`src/rtl/little_computer_pkg.sv`:
```
// Shared types and default widths for the little computer blocks.
package little_computer_pkg;
  localparam int DEF_WORD_WIDTH = 16;
  localparam int DEF_ADDR_WIDTH = 25;

  typedef enum logic [2:0] {
    ST_IDLE,
    ST_HEADER,
    ST_LOAD,
    ST_DRAIN,
    ST_DONE
  } loader_state_t;
endpackage

```
`src/rtl/uart_mem_loader_if.sv`:
```
// Memory write port of the loader.
// Handshake: a word transfers on a clk edge where mem_write_en and mem_ready are both high;
// mem_addr/mem_data stay stable while mem_write_en is high and not yet accepted.
interface uart_mem_loader_if
  import little_computer_pkg::*;
#(
  parameter int ADDR_WIDTH = DEF_ADDR_WIDTH,
  parameter int WORD_WIDTH = DEF_WORD_WIDTH
) ();
  logic                  mem_write_en;
  logic [ADDR_WIDTH-1:0] mem_addr;
  logic [WORD_WIDTH-1:0] mem_data;
  logic                  mem_ready;

  modport master (output mem_write_en, mem_addr, mem_data, input mem_ready);
  modport slave  (input mem_write_en, mem_addr, mem_data, output mem_ready);
endinterface

```
`src/rtl/sync_fifo.sv`:
```
// Small synchronous FIFO; a push into a full FIFO is taken when a pop happens the same cycle.
module sync_fifo #(
  parameter int WIDTH = 16,
  parameter int DEPTH = 4
) (
  input  logic             clk,
  input  logic             rst,
  input  logic             flush,
  input  logic             push,
  input  logic [WIDTH-1:0] push_data,
  input  logic             pop,
  output logic [WIDTH-1:0] pop_data,
  output logic             full,
  output logic             empty
);
  localparam int PW = $clog2(DEPTH);
  localparam int CW = PW + 1;

  logic [WIDTH-1:0] mem_q [DEPTH];
  logic [PW-1:0]    wr_ptr_q, wr_ptr_d, rd_ptr_q, rd_ptr_d;
  logic [CW-1:0]    count_q, count_d;
  logic             push_ok, pop_ok;

  assign full     = (count_q == CW'(DEPTH));
  assign empty    = (count_q == '0);
  assign pop_ok   = pop && !empty;
  assign push_ok  = push && (!full || pop_ok);
  assign pop_data = mem_q[rd_ptr_q];

  always_comb begin
    wr_ptr_d = wr_ptr_q;
    rd_ptr_d = rd_ptr_q;
    count_d  = count_q;
    if (flush) begin
      wr_ptr_d = '0;
      rd_ptr_d = '0;
      count_d  = '0;
    end else begin
      if (push_ok) wr_ptr_d = wr_ptr_q + PW'(1);
      if (pop_ok)  rd_ptr_d = rd_ptr_q + PW'(1);
      if (push_ok && !pop_ok)      count_d = count_q + CW'(1);
      else if (pop_ok && !push_ok) count_d = count_q - CW'(1);
    end
  end

  always_ff @(posedge clk or posedge rst) begin
    if (rst) begin
      wr_ptr_q <= '0;
      rd_ptr_q <= '0;
      count_q  <= '0;
    end else begin
      wr_ptr_q <= wr_ptr_d;
      rd_ptr_q <= rd_ptr_d;
      count_q  <= count_d;
    end
  end

  always_ff @(posedge clk) begin
    if (push_ok && !flush) mem_q[wr_ptr_q] <= push_data;
  end
endmodule

```
`src/rtl/uart_mem_loader.sv`:
```
// Assembles UART bytes into words, buffers them and writes them to consecutive memory addresses.
module uart_mem_loader
  import little_computer_pkg::*;
#(
  parameter int WORD_WIDTH = DEF_WORD_WIDTH,
  parameter int ADDR_WIDTH = DEF_ADDR_WIDTH,
  parameter int FIFO_DEPTH = 4,
  parameter bit BIG_ENDIAN = 1'b1,
  parameter bit HEADER_EN  = 1'b0
) (
  input  logic                  clk,
  input  logic                  rst,
  input  logic                  load_en,
  input  logic [ADDR_WIDTH-1:0] base_addr,
  input  logic [7:0]            rx_byte,
  input  logic                  rx_valid,
  uart_mem_loader_if.master     mem,
  output logic [ADDR_WIDTH-1:0] word_count,
  output logic [WORD_WIDTH-1:0] checksum,
  output logic                  busy,
  output logic                  done,
  output logic                  overflow,
  output loader_state_t         dbg_state
);
  localparam int BPW   = WORD_WIDTH / 8;
  localparam int IDX_W = (BPW > 1) ? $clog2(BPW) : 1;

  loader_state_t         state_q, state_d;
  logic                  load_en_q;
  logic [IDX_W-1:0]      byte_idx_q, byte_idx_d;
  logic [WORD_WIDTH-1:0] asm_q, asm_d, asm_next;
  logic [WORD_WIDTH-1:0] remaining_q, remaining_d;
  logic                  wr_valid_q, wr_valid_d;
  logic [WORD_WIDTH-1:0] wr_data_q, wr_data_d;
  logic [ADDR_WIDTH-1:0] wr_addr_q, wr_addr_d;
  logic [ADDR_WIDTH-1:0] word_count_q, word_count_d;
  logic [WORD_WIDTH-1:0] checksum_q, checksum_d;
  logic                  overflow_q, overflow_d;
  logic                  fifo_push, fifo_pop, fifo_flush, fifo_full, fifo_empty;
  logic [WORD_WIDTH-1:0] fifo_rdata;
  logic                  start, accept, last_byte;

  assign start     = load_en && !load_en_q;
  assign accept    = wr_valid_q && mem.mem_ready;
  assign last_byte = (byte_idx_q == IDX_W'(BPW - 1));
  // Shifting in from the bottom leaves the first byte in the MSBs; from the top, in the LSBs.
  assign asm_next  = BIG_ENDIAN ? ((asm_q << 8) | WORD_WIDTH'(rx_byte))
                                : ((asm_q >> 8) | (WORD_WIDTH'(rx_byte) << (WORD_WIDTH - 8)));

  sync_fifo #(.WIDTH(WORD_WIDTH), .DEPTH(FIFO_DEPTH)) u_fifo (
    .clk      (clk),
    .rst      (rst),
    .flush    (fifo_flush),
    .push     (fifo_push),
    .push_data(asm_next),
    .pop      (fifo_pop),
    .pop_data (fifo_rdata),
    .full     (fifo_full),
    .empty    (fifo_empty)
  );

  always_comb begin
    state_d      = state_q;
    byte_idx_d   = byte_idx_q;
    asm_d        = asm_q;
    remaining_d  = remaining_q;
    wr_valid_d   = wr_valid_q;
    wr_data_d    = wr_data_q;
    wr_addr_d    = wr_addr_q;
    word_count_d = word_count_q;
    checksum_d   = checksum_q;
    overflow_d   = overflow_q;
    fifo_push    = 1'b0;
    fifo_flush   = 1'b0;
    fifo_pop     = !fifo_empty && (!wr_valid_q || accept) && !start;

    if (accept) begin
      wr_valid_d   = 1'b0;
      wr_addr_d    = wr_addr_q + ADDR_WIDTH'(1);
      word_count_d = word_count_q + ADDR_WIDTH'(1);
      checksum_d   = checksum_q + wr_data_q;
    end
    if (fifo_pop) begin
      wr_valid_d = 1'b1;
      wr_data_d  = fifo_rdata;
    end

    unique case (state_q)
      ST_HEADER: begin
        if (rx_valid) begin
          asm_d      = asm_next;
          byte_idx_d = last_byte ? '0 : byte_idx_q + IDX_W'(1);
          if (last_byte) begin
            remaining_d = asm_next;
            state_d     = (asm_next == '0) ? ST_DONE : ST_LOAD;
          end
        end
      end
      ST_LOAD: begin
        if (!HEADER_EN && !load_en) begin
          state_d    = ST_DRAIN;
          byte_idx_d = '0;
        end else if (rx_valid) begin
          asm_d      = asm_next;
          byte_idx_d = last_byte ? '0 : byte_idx_q + IDX_W'(1);
          if (last_byte) begin
            fifo_push = 1'b1;
            // A dropped word still counts toward the header length.
            if (fifo_full && !fifo_pop) overflow_d = 1'b1;
            if (HEADER_EN) begin
              remaining_d = remaining_q - WORD_WIDTH'(1);
              if (remaining_q == WORD_WIDTH'(1)) state_d = ST_DRAIN;
            end
          end
        end
      end
      ST_DRAIN: begin
        if (fifo_empty && !wr_valid_q) state_d = ST_DONE;
      end
      default: ;
    endcase

    if (start) begin
      state_d      = HEADER_EN ? ST_HEADER : ST_LOAD;
      fifo_push    = 1'b0;
      fifo_flush   = 1'b1;
      byte_idx_d   = '0;
      asm_d        = '0;
      remaining_d  = '0;
      wr_valid_d   = 1'b0;
      wr_addr_d    = base_addr;
      word_count_d = '0;
      checksum_d   = '0;
      overflow_d   = 1'b0;
    end
  end

  always_ff @(posedge clk or posedge rst) begin
    if (rst) begin
      state_q      <= ST_IDLE;
      load_en_q    <= 1'b0;
      byte_idx_q   <= '0;
      asm_q        <= '0;
      remaining_q  <= '0;
      wr_valid_q   <= 1'b0;
      wr_data_q    <= '0;
      wr_addr_q    <= '0;
      word_count_q <= '0;
      checksum_q   <= '0;
      overflow_q   <= 1'b0;
    end else begin
      state_q      <= state_d;
      load_en_q    <= load_en;
      byte_idx_q   <= byte_idx_d;
      asm_q        <= asm_d;
      remaining_q  <= remaining_d;
      wr_valid_q   <= wr_valid_d;
      wr_data_q    <= wr_data_d;
      wr_addr_q    <= wr_addr_d;
      word_count_q <= word_count_d;
      checksum_q   <= checksum_d;
      overflow_q   <= overflow_d;
    end
  end

  assign mem.mem_write_en = wr_valid_q;
  assign mem.mem_addr     = wr_addr_q;
  assign mem.mem_data     = wr_data_q;
  assign word_count       = word_count_q;
  assign checksum         = checksum_q;
  assign overflow         = overflow_q;
  assign busy             = (state_q == ST_HEADER) || (state_q == ST_LOAD) || (state_q == ST_DRAIN);
  assign done             = (state_q == ST_DONE);
  assign dbg_state        = state_q;
endmodule

```
`src/flat_wrapper.sv`:
```
// flat-port wrapper written by rule: the top's interface ports become plain ports
module uart_mem_loader_flat import little_computer_pkg::*;
#(
  parameter int WORD_WIDTH = DEF_WORD_WIDTH,
  parameter int ADDR_WIDTH = DEF_ADDR_WIDTH,
  parameter int FIFO_DEPTH = 4,
  parameter bit BIG_ENDIAN = 1'b1,
  parameter bit HEADER_EN  = 1'b0
)
  (clk, rst, load_en, base_addr, rx_byte, rx_valid, word_count, checksum, busy, done, overflow, dbg_state, mem_mem_write_en, mem_mem_addr, mem_mem_data, mem_mem_ready);
  uart_mem_loader_if #(.ADDR_WIDTH(ADDR_WIDTH), .WORD_WIDTH(WORD_WIDTH)) mem_i ();
  input  logic clk;
  input  logic rst;
  input  logic load_en;
  input  logic [ADDR_WIDTH-1:0] base_addr;
  input  logic [7:0] rx_byte;
  input  logic rx_valid;
  output logic [ADDR_WIDTH-1:0] word_count;
  output logic [WORD_WIDTH-1:0] checksum;
  output logic busy;
  output logic done;
  output logic overflow;
  output loader_state_t dbg_state;
  output wire logic [$bits(mem_i.mem_write_en)-1:0] mem_mem_write_en;
  output wire logic [$bits(mem_i.mem_addr)-1:0] mem_mem_addr;
  output wire logic [$bits(mem_i.mem_data)-1:0] mem_mem_data;
  input wire logic [$bits(mem_i.mem_ready)-1:0] mem_mem_ready;
  assign mem_mem_write_en = mem_i.mem_write_en;
  assign mem_mem_addr = mem_i.mem_addr;
  assign mem_mem_data = mem_i.mem_data;
  assign mem_i.mem_ready = mem_mem_ready;
  uart_mem_loader #(.WORD_WIDTH(WORD_WIDTH), .ADDR_WIDTH(ADDR_WIDTH), .FIFO_DEPTH(FIFO_DEPTH), .BIG_ENDIAN(BIG_ENDIAN), .HEADER_EN(HEADER_EN)) u_core (.clk(clk), .rst(rst), .load_en(load_en), .base_addr(base_addr), .rx_byte(rx_byte), .rx_valid(rx_valid), .mem(mem_i), .word_count(word_count), .checksum(checksum), .busy(busy), .done(done), .overflow(overflow), .dbg_state(dbg_state));
endmodule
```
`config.mk`:
```
export PLATFORM = ihp-sg13g2
export DESIGN_NAME = uart_mem_loader_flat
export DESIGN_NICKNAME = d
export VERILOG_FILES = /design/src/rtl/little_computer_pkg.sv /design/src/rtl/uart_mem_loader_if.sv /design/src/rtl/sync_fifo.sv /design/src/rtl/uart_mem_loader.sv /design/src/flat_wrapper.sv
export SDC_FILE = /design/constraint.sdc
export NUM_CORES = 1
export LEC_CHECK = 0
export BUFFER_PORTS_ARGS = -buffer_cell sg13g2_buf_2
export CORE_ASPECT_RATIO = 2
export CORE_MARGIN = 20
export CORE_UTILIZATION = 55
export CTS_BUF_LIST = sg13g2_buf_8 sg13g2_buf_16
export DETAILED_ROUTE_END_ITERATION = 8
export PLACE_DENSITY = 0.79
export SYNTH_ARGS = -nofsm -noshare
export SYNTH_HDL_FRONTEND = slang
export SYNTH_HIERARCHICAL = 1
export SYNTH_SLANG_ARGS = --single-unit
```
`constraint.sdc`:
```
create_clock -name clk -period 2.5 [get_ports clk]
set_input_delay 0.25 -clock clk [delete_from_list [all_inputs] [get_ports clk]]
set_output_delay 0.25 -clock clk [all_outputs]
set_load 0.03 [all_outputs]
```
======== Yosys cells after proc, flatten, opt, wreduce, memory -nomap -nowiden ========
Memory sizes are Yosys's and may differ from the RTL's. A register that Yosys moved wholly into a read port is not among the register bits.
Index checks and enable logic that the tools add are counted.
operators by class
  multiplexer cells ....................... 46
  shift-type cells ........................ 0
  reductions and logical operators ........ 41
  multipliers ............................. 0
  equality and inequality tests ........... 10
  bitwise logic cells ..................... 1
  $add $sub $neg .......................... 8
  divide/modulo/power cells ............... 0
  magnitude comparators ................... 0
operators by type and width
  kind                   number
  $mux 25                4
  $mux 16                5
  $add 25x1->25 const B  2
  $pmux 16 s2            1
  $mux 3                 9
  $mux 1                 21
  $add 16x16->16         1
  $logic_not 16->1       1
  $or 16x8->16           1
  $reduce_bool 2->1      8
  $logic_and 1x1->1      11
  $reduce_and 5->1       2
  $logic_not 1->1        9
  $ne 3x2->1 const B     3
  $pmux 3 s3             1
  $reduce_bool 3->1      3
  $mux 2                 4
  $eq 3x2->1 const B     2
  $eq 3x3->1 const B     2
  $ne 3x1->1 const B     2
  $add 2x1->2 const B    2
  $logic_or 1x1->1       4
  $reduce_bool 4->1      1
  $add 3x1->3 const B    1
  6 further kinds        6
word-level totals
  memory bits (writable) .................. 64
  memories ................................ 1
  word-level logic and storage cells ...... 119
  flip-flop bits (word level) ............. 96
  memory bits (read-only) ................. 0
  latch bits .............................. 0
  output and inout port bits .............. 89
  input bits .............................. 38
memory list
  name                 depth  width  read ports  clocked after memory_dff  write ports  RTL line         source
  u_core.u_fifo.mem_q  4      16     1           1                         1            sync_fifo.sv:19  logic [WIDTH-1:0] mem_q [DEPTH];

======== Depth between registers and ports, before layout ========
Gate-level depths: netlist (run 1).
  word-level depth ........................ 12
  gate-level depth with buffers ........... 12

======== Modules after synthesis ========
The synthesis (run 1) kept the hierarchy.
modules (own cells, without submodules)
  module           cells an instance  times used  area each (µm²)
  uart_mem_loader  544                1           9278.7
  sync_fifo        214                1           5905.8

======== Worst setup path after synthesis (run 1) ========
OpenSTA, ideal clock, no wires.
  path type ............................... register -> register
  from .................................... reg u_core.wr_addr_q[1], in the netlist u_core/mem.mem_addr[1]
  to ...................................... reg u_core.wr_addr_q[24], in the netlist u_core/mem.mem_addr[24]
  setup time .............................. 0.128 ns
  period minus slack after synthesis ...... 2.164 ns
  arrival ................................. 2.036 ns
  path slack .............................. 0.336 ns
  path buffers ............................ 2
  stages on the path, launching flop included .. 13
  path through ............................ dfrbpq_1 > nand4_1 > nor2_2 > and4_1 > buf_8 > and4_2 > nand4_1 > nor4_2 > and4_1 > buf_8 > nand4_1 > xor2_1 > o21ai_1
on the way
  cells in the longest elaborated chain, start to end .. 3
ends and longest elaborated chain
  what                      RTL line                source
  start: declaration        uart_mem_loader.sv:35   logic [ADDR_WIDTH-1:0] wr_addr_q, wr_addr_d;
  start signal: assignment  uart_mem_loader.sv:159  wr_addr_q <= wr_addr_d;
  $add 25x1->25             uart_mem_loader.sv:79   wr_addr_d = wr_addr_q + ADDR_WIDTH'(1);
  $mux 25                   uart_mem_loader.sv:77   if (accept) begin
  $mux 25                   uart_mem_loader.sv:123  if (start) begin
No other way between the ends. The select of a mux whose other input is x is not followed.
A chain may end at the register's enable or synchronous reset.

======== Final worst setup path (run 1) ========
Same ends and word-level chain as after synthesis.

==> impl_metrics.py, run 1 <==
metrics = {
    "yosys": {
        "synth.avg_cell_area_um2": 20.0,
        "seq_area_frac_synth_pct": 54.2,
        "postSynthRegisterBits": 168,
        "synth_top_area_share_pct": 54.2,
        "synth_cell_type_count": 35,
        "synth_area_um2": 15200,
        "synth_comb_area_leader": "simple AND/OR/NAND/NOR gates",
        "synth_xor_area_share_pct": 7.26,
        "synth_mux_area_share_pct": 14.5,
        "yosys_warnings": 5,
        "synth_compound_area_share_pct": 5.71,
        "synth_common_cells": "dfrbpq_1, mux2_1, nor2_1",
        "synthTopCellsByArea": "dfrbpq_1, mux2_1, mux4_1",
        "yosys_most_used_dff": "dfrbpq_1",
        "synth.most_common_cell": "dfrbpq_1",
        "synthCells": 758,
        "synth_simple_gate_area_share_pct": 14.9,
        "yosysTopAreaCell": "dfrbpq_1",
    },
    "drt": {
        "detail-route-antenna-nets": 0,
        "drc_errors": 0,
        "viasPerCell": 6.12,
        "num_vias": 6254,
        "routedWlPerCell_um": 28.3,
        "wl_um": 28900,
        "drtIter0Drc": 316,
        "first_pass_iters": 4,
    },
    "clocking": {
        "ctsResizeCount": 0,
        "cts_max_level": 5,
        "clkSinkCount": 168,
        "cts_tree": "built",
        "clk_pin_slew_ns": 0.03,
        "cts_buffers": 49,
        "root_buffer": "buf_8",
        "clk_latency_ns": 0.37,
        "postCtsSetupRepairBufs": 0,
        "clock_path_buffers": 3,
    },
    "timing": {
        "timing.fmax_mhz": 448,
        "hold_viol": 0,
        "rsz0062_at_grt": "no",
        "setup_tns_ns": 0,
        "relSlewSlack_pct": 73.0,
        "finClkSkew_ns": 0.00848,
        "maxSlewViolCount": 0,
        "drv_fanout": 1,
        "setup_viol": 0,
        "timing.final.crit_share_pct": 89.4,
        "finalCriticalPeriod_ns": 2.23,
        "tightest_slew_ns": 0.676,
    },
    "placed_design": {
        "globalplace.congestion": 0.489,
        "io_buffer_count": 126,
        "place.detailed.hpwl_um": 21800,
        "numPlacedInstances": 964,
    },
    "die": {
        "core.rowCount": 61,
        "die_w_um": 157,
        "die_y_um": 275,
        "initial_core_util_pct": 56.2,
        "well_tap_count": 0,
        "dieArea_um2": 43300,
        "io_pins": 127,
        "core_um2": 27000,
    },
    "cells_and_area": {
        "diodes": 0,
        "instances_no_fill": 1022,
        "nets": 1054,
        "layout-drive-gt1-share_pct": 18.5,
        "area_growth_pct": 21.0,
    },
    "setup_path": {
        "crit_fanout": 5,
        "critPathCapture": "u_core/mem.mem_addr[24]",
        "path_class": "reg -> reg",
        "r2r_cells": 10,
        "r2r-start": "u_core/mem.mem_addr[1]",
        "worst_ep_required_time_ns": 2.75,
        "start_kind": "flip-flop",
        "critPathLaunch": "u_core/mem.mem_addr[1]",
        "arrival_ns": 2.48,
        "endpoint_kind": "flip-flop",
        "rrSetupSlack_ns": 0.27,
        "r2r-end": "u_core/mem.mem_addr[24]",
    },
    "run": {
        "maxCapViolations": 0,
    },
    "global_route": {
        "track_usage_pct": 9.03,
        "grt_max_degree": 17,
        "antenna_found_initial": 0,
        "grt_first_pass_wirelength_um": 44600,
        "gr-total-overflow": 0,
        "grt_pass1_vias": 6364,
    },
    "power": {
        "p_leak_nw": 668,
        "p_per_area_nw_per_um2": 412,
        "irDropWorstVdd_v": 0.00553,
    },
    "outcome": {
        "violations": "fanout limit",
        "status": "complete, but fails checks",
    },
    "hold_path": {
        "hold_path.class": "in -> reg",
    },
}
## power breakdown
group	switching (mW)	internal (mW)
Clock	0.885	1.91
Combinational	0.330	0.338
Sequential	0.144	3.97
Total	1.36	6.21
## state kept, by name (all words and copies together) (netlist names)
signal                   count
u_core/byte_idx_q            1
u_core/mem.mem_write_en      1
u_core/load_en_q             1
u_core/u_fifo/rd_ptr_q       2
u_core/checksum             16
u_core/mem.mem_addr         25
u_core/mem.mem_data         16
u_core/overflow              1
u_core/asm_q                 8
u_core/u_fifo/count_q        3
u_core/u_fifo/wr_ptr_q       2
u_core/dbg_state             3
u_core/u_fifo/mem_q         64
u_core/word_count           25
## routing by layer
layer | wire, um | GRT usage, % | up-vias
Metal1 | - | - | 3229
Metal2 | 16400 | 24.4 | 2902
Metal3 | 11800 | 12.7 | 121
Metal4 | 626 | 0.113 | 2
Metal5 | 8 | 0 | -
## per-stage QoR
step	util, %	hold slack [ns]	instance area (um^2)	power (mW)	setup WS [ns]
floorplan	-	0.282	15600	4.59	0.336
detailed placement	62.2	0.303	16800	4.81	0.281
global route	68.0	0.00301	18400	7.79	0.118
CTS	68.0	0.0125	18400	7.59	0.269
finish	68.0	0.0369	18400	7.57	0.266
global placement	62.2	0.291	16800	4.79	0.343
## how the worst min path moves through the flow
stage / cells past startpoint / from / endpoint
final: 3 / base_addr[24] / u_core/mem.mem_addr[24]
after global routing: 3 / base_addr[22] / u_core/mem.mem_addr[22]
after CTS: 3 / base_addr[17] / u_core/mem.mem_addr[17]
after detailed placement: 2 / u_core/overflow / u_core/overflow
after global placement: 2 / u_core/overflow / u_core/overflow
after floorplan: 2 / u_core/byte_idx_q / u_core/byte_idx_q
## worst max-delay path: stages, from the launching register on
cell and delay (ns):
dfrbpq_1 0.23, nand4_1 0.18, nor2_2 0.13, and4_1 0.24
and4_2 0.24, nand4_1 0.25, nor4_2 0.23, and4_1 0.27
nand4_1 0.15, xor2_1 0.12, o21ai_1 0.08
## cells by family (layout without fill, tap and decap cells)
group | Yosys count | in the layout
flops | 168 | 168
xor+xnor | 76 | 76
other cells | 1 | 64
simple gates | 259 | 259
mux | 103 | 103
compound gates | 90 | 90
buf+inv | 61 | 262
## layout by cell type (no fill, tap or decap), drive strengths merged, types with 12 or more instances in the layout
master and n:
nand3 24, tiehi 64, mux2 87, xnor2 35, dfrbpq 168, and2 19, o21ai 56, a21oi 19
mux4 16, buf 233, nand2 66, nor2b 12, inv 28, nor2 75, xor2 41
## what timing repair did
action	in CTS	in global routing
hold buffers	1	0
hold endpoints to repair	1	0
endpoints found under the setup margin	0	0
## final cells by class
| class | instances | area (um^2) |
|---|---|---|
| Inverter | 20 | 109 |
| Tie cell | 64 | 464 |
| Clock inverter | 8 | 43.5 |
| Timing Repair Buffer | 185 | 1590 |
| Sequential cell | 168 | 8230 |
| Multi-Input combinational cell | 528 | 6430 |
| Fill cell | 1214 | 8640 |
| Clock buffer | 49 | 1500 |
No activity file was read; power rests on OpenSTA's default activity.
==> inputs of run 2 (changes only) <==
Settings changed: PLACE_DENSITY 0.79 to 0.84.
==> run 2 against run 1 <==
Net effect: the run still ends with fanout limit unresolved; combinational power barely moved; sequential share of layout area fell by 0.079 points; via count rose by 0.14%; utilization rose by 0.12 points; clock power barely moved; first-iteration DRC count rose by 11%; critical endpoint is now u_core/word_count[24]; largest power group unchanged.
==> impl_metrics.py, run 2 (same netlist as run 1, synthesis figures left out) <==
metrics = {
    "cells_and_area": {
        "finish.utilization_pct": 68.1,
        "diodes": 0,
        "area_growth_pct": 21.2,
        "largest_reg_flops": 64,
        "largest_register": "u_core/u_fifo/mem_q",
        "mostFrequentLayoutCells": "dfrbpq_1, buf_2, mux2_1",
        "mostFrequentLayoutCell": "dfrbpq_1",
        "instances_no_fill": 1025,
        "nets": 1057,
        "layout-drive-gt1-share_pct": 18.7,
    },
    "die": {
        "core_um2": 27000,
        "initial_core_util_pct": 56.2,
        "die_y_um": 275,
        "dieArea_um2": 43300,
        "well_tap_count": 0,
        "core.rowCount": 61,
        "die_w_um": 157,
        "io_pins": 127,
    },
    "drt": {
        "drtIter0Drc": 351,
        "num_vias": 6263,
        "routed.top_layer": "Metal4",
        "wl_metal3_um": 12000,
        "routedWlPerCell_um": 28.6,
        "drc_errors": 0,
        "viasPerCell": 6.11,
        "wl_metal4_um": 875,
        "first_pass_iters": 4,
        "detail-route-antenna-nets": 0,
        "wl_um": 29300,
        "wl_metal2_um": 16400,
    },
    "setup_path": {
        "r2r-start": "u_core/word_count[1]",
        "rrSetupSlack_ns": 0.30,
        "endpoint_kind": "flip-flop",
        "arrival_ns": 2.45,
        "path_class": "reg -> reg",
        "start_kind": "flip-flop",
        "r2r_cells": 10,
        "crit_fanout": 5,
        "worst_ep_required_time_ns": 2.75,
        "critPathLaunch": "u_core/word_count[1]",
        "r2r-end": "u_core/word_count[24]",
    },
    "global_route": {
        "track_usage_pct": 9.04,
        "grt_pass1_vias": 6195,
        "gr-total-overflow": 0,
        "grt_first_pass_wirelength_um": 44500,
        "grt_max_degree": 17,
        "antenna_found_initial": 0,
    },
    "clocking": {
        "root_buffer": "buf_8",
        "clk_latency_ns": 0.37,
        "cts_max_level": 5,
        "cts_buffers": 49,
        "clock_path_buffers": 3,
        "clk_pin_slew_ns": 0.03,
        "ctsResizeCount": 0,
        "cts_tree": "built",
        "clkSinkCount": 168,
    },
    "timing": {
        "timing.fmax_mhz": 454,
        "relSlewSlack_pct": 82.8,
        "setup_tns_ns": 0,
        "hold_viol": 0,
        "setup_viol": 0,
        "timing.final.crit_share_pct": 88.1,
        "rsz0062_at_grt": "no",
        "finalCriticalPeriod_ns": 2.20,
        "maxSlewViolCount": 0,
        "finClkSkew_ns": 0.00824,
        "tightest_slew_ns": 0.431,
        "drv_fanout": 1,
    },
    "hold_path": {
        "hp-start": "base_addr[15]",
        "min_to": "u_core/mem.mem_addr[15]",
        "hold_path.class": "in -> reg",
        "hold_depth": 3,
    },
    "placed_design": {
        "place.detailed.hpwl_um": 21900,
        "globalplace.congestion": 0.500,
        "io_buffer_count": 126,
        "numPlacedInstances": 967,
    },
    "outcome": {
        "status": "complete, but fails checks",
        "violations": "fanout limit",
    },
    "run": {
        "maxCapViolations": 0,
    },
    "power": {
        "irDropWorstVdd_v": 0.00749,
        "p_per_area_nw_per_um2": 411,
        "p_leak_nw": 672,
    },
}
run 2: per-stage QoR:
step	cell area, um^2	power (mW)	hold slack, ns	worst slack [ns]
global route	18400	7.77	0.0143	0.170
global placement	16800	4.78	0.280	0.391
floorplan	15600	4.59	0.282	0.336
CTS	18400	7.58	0.0245	0.311
finish	18400	7.56	0.0407	0.297
detailed placement	16800	4.80	0.287	0.325
run 2: report_power, final:
group          internal [mW]  switching (mW)
Sequential              3.97           0.144
Clock                   1.91           0.880
Combinational          0.339           0.327
Total                   6.21            1.35
run 2: per-layer routing:
layer   vias up  GRT usage [%]
Metal5        -              0
Metal4        0         0.0307
Metal1     3235              -
Metal3      138           12.8
Metal2     2890           24.4
run 2: worst max-delay path by stage:
stage	to	slack, ns	depth (start not counted)
floorplan	u_core/mem.mem_addr[24]	0.34	12
global placement	u_core/word_count[24]	0.39	11
detailed placement	u_core/word_count[24]	0.33	11
CTS	u_core/word_count[24]	0.31	10
global route	u_core/word_count[24]	0.17	10
finish	u_core/word_count[24]	0.30	10
run 2: area by class of cell:
| cell class | instances | area [um^2] |
|---|---|---|
| tie | 64 | 464 |
| sequential | 168 | 8230 |
| clock buffer | 49 | 1500 |
| inverter | 20 | 109 |
| timing repair buffer | 188 | 1620 |
| fill | 1184 | 8600 |
| clock inverter | 8 | 43.5 |
| multi-input combinational | 528 | 6430 |
run 2: timing repair:
| item | 4_1_cts | 5_1_grt |
|---|---|---|
| setup buffers | 0 | 0 |
| hold buffers | 1 | 0 |
| endpoints found under the hold margin | 1 | 0 |
run 2: critical path, stage by stage (launching register included):
cell	delay, ns
dfrbpq_1	0.24
and4_1	0.21
and4_1	0.22
nand4_1	0.24
nor3_2	0.21
and4_1	0.21
and4_1	0.24
and4_1	0.23
nand3_1	0.11
xor2_1	0.12
nor2_1	0.05
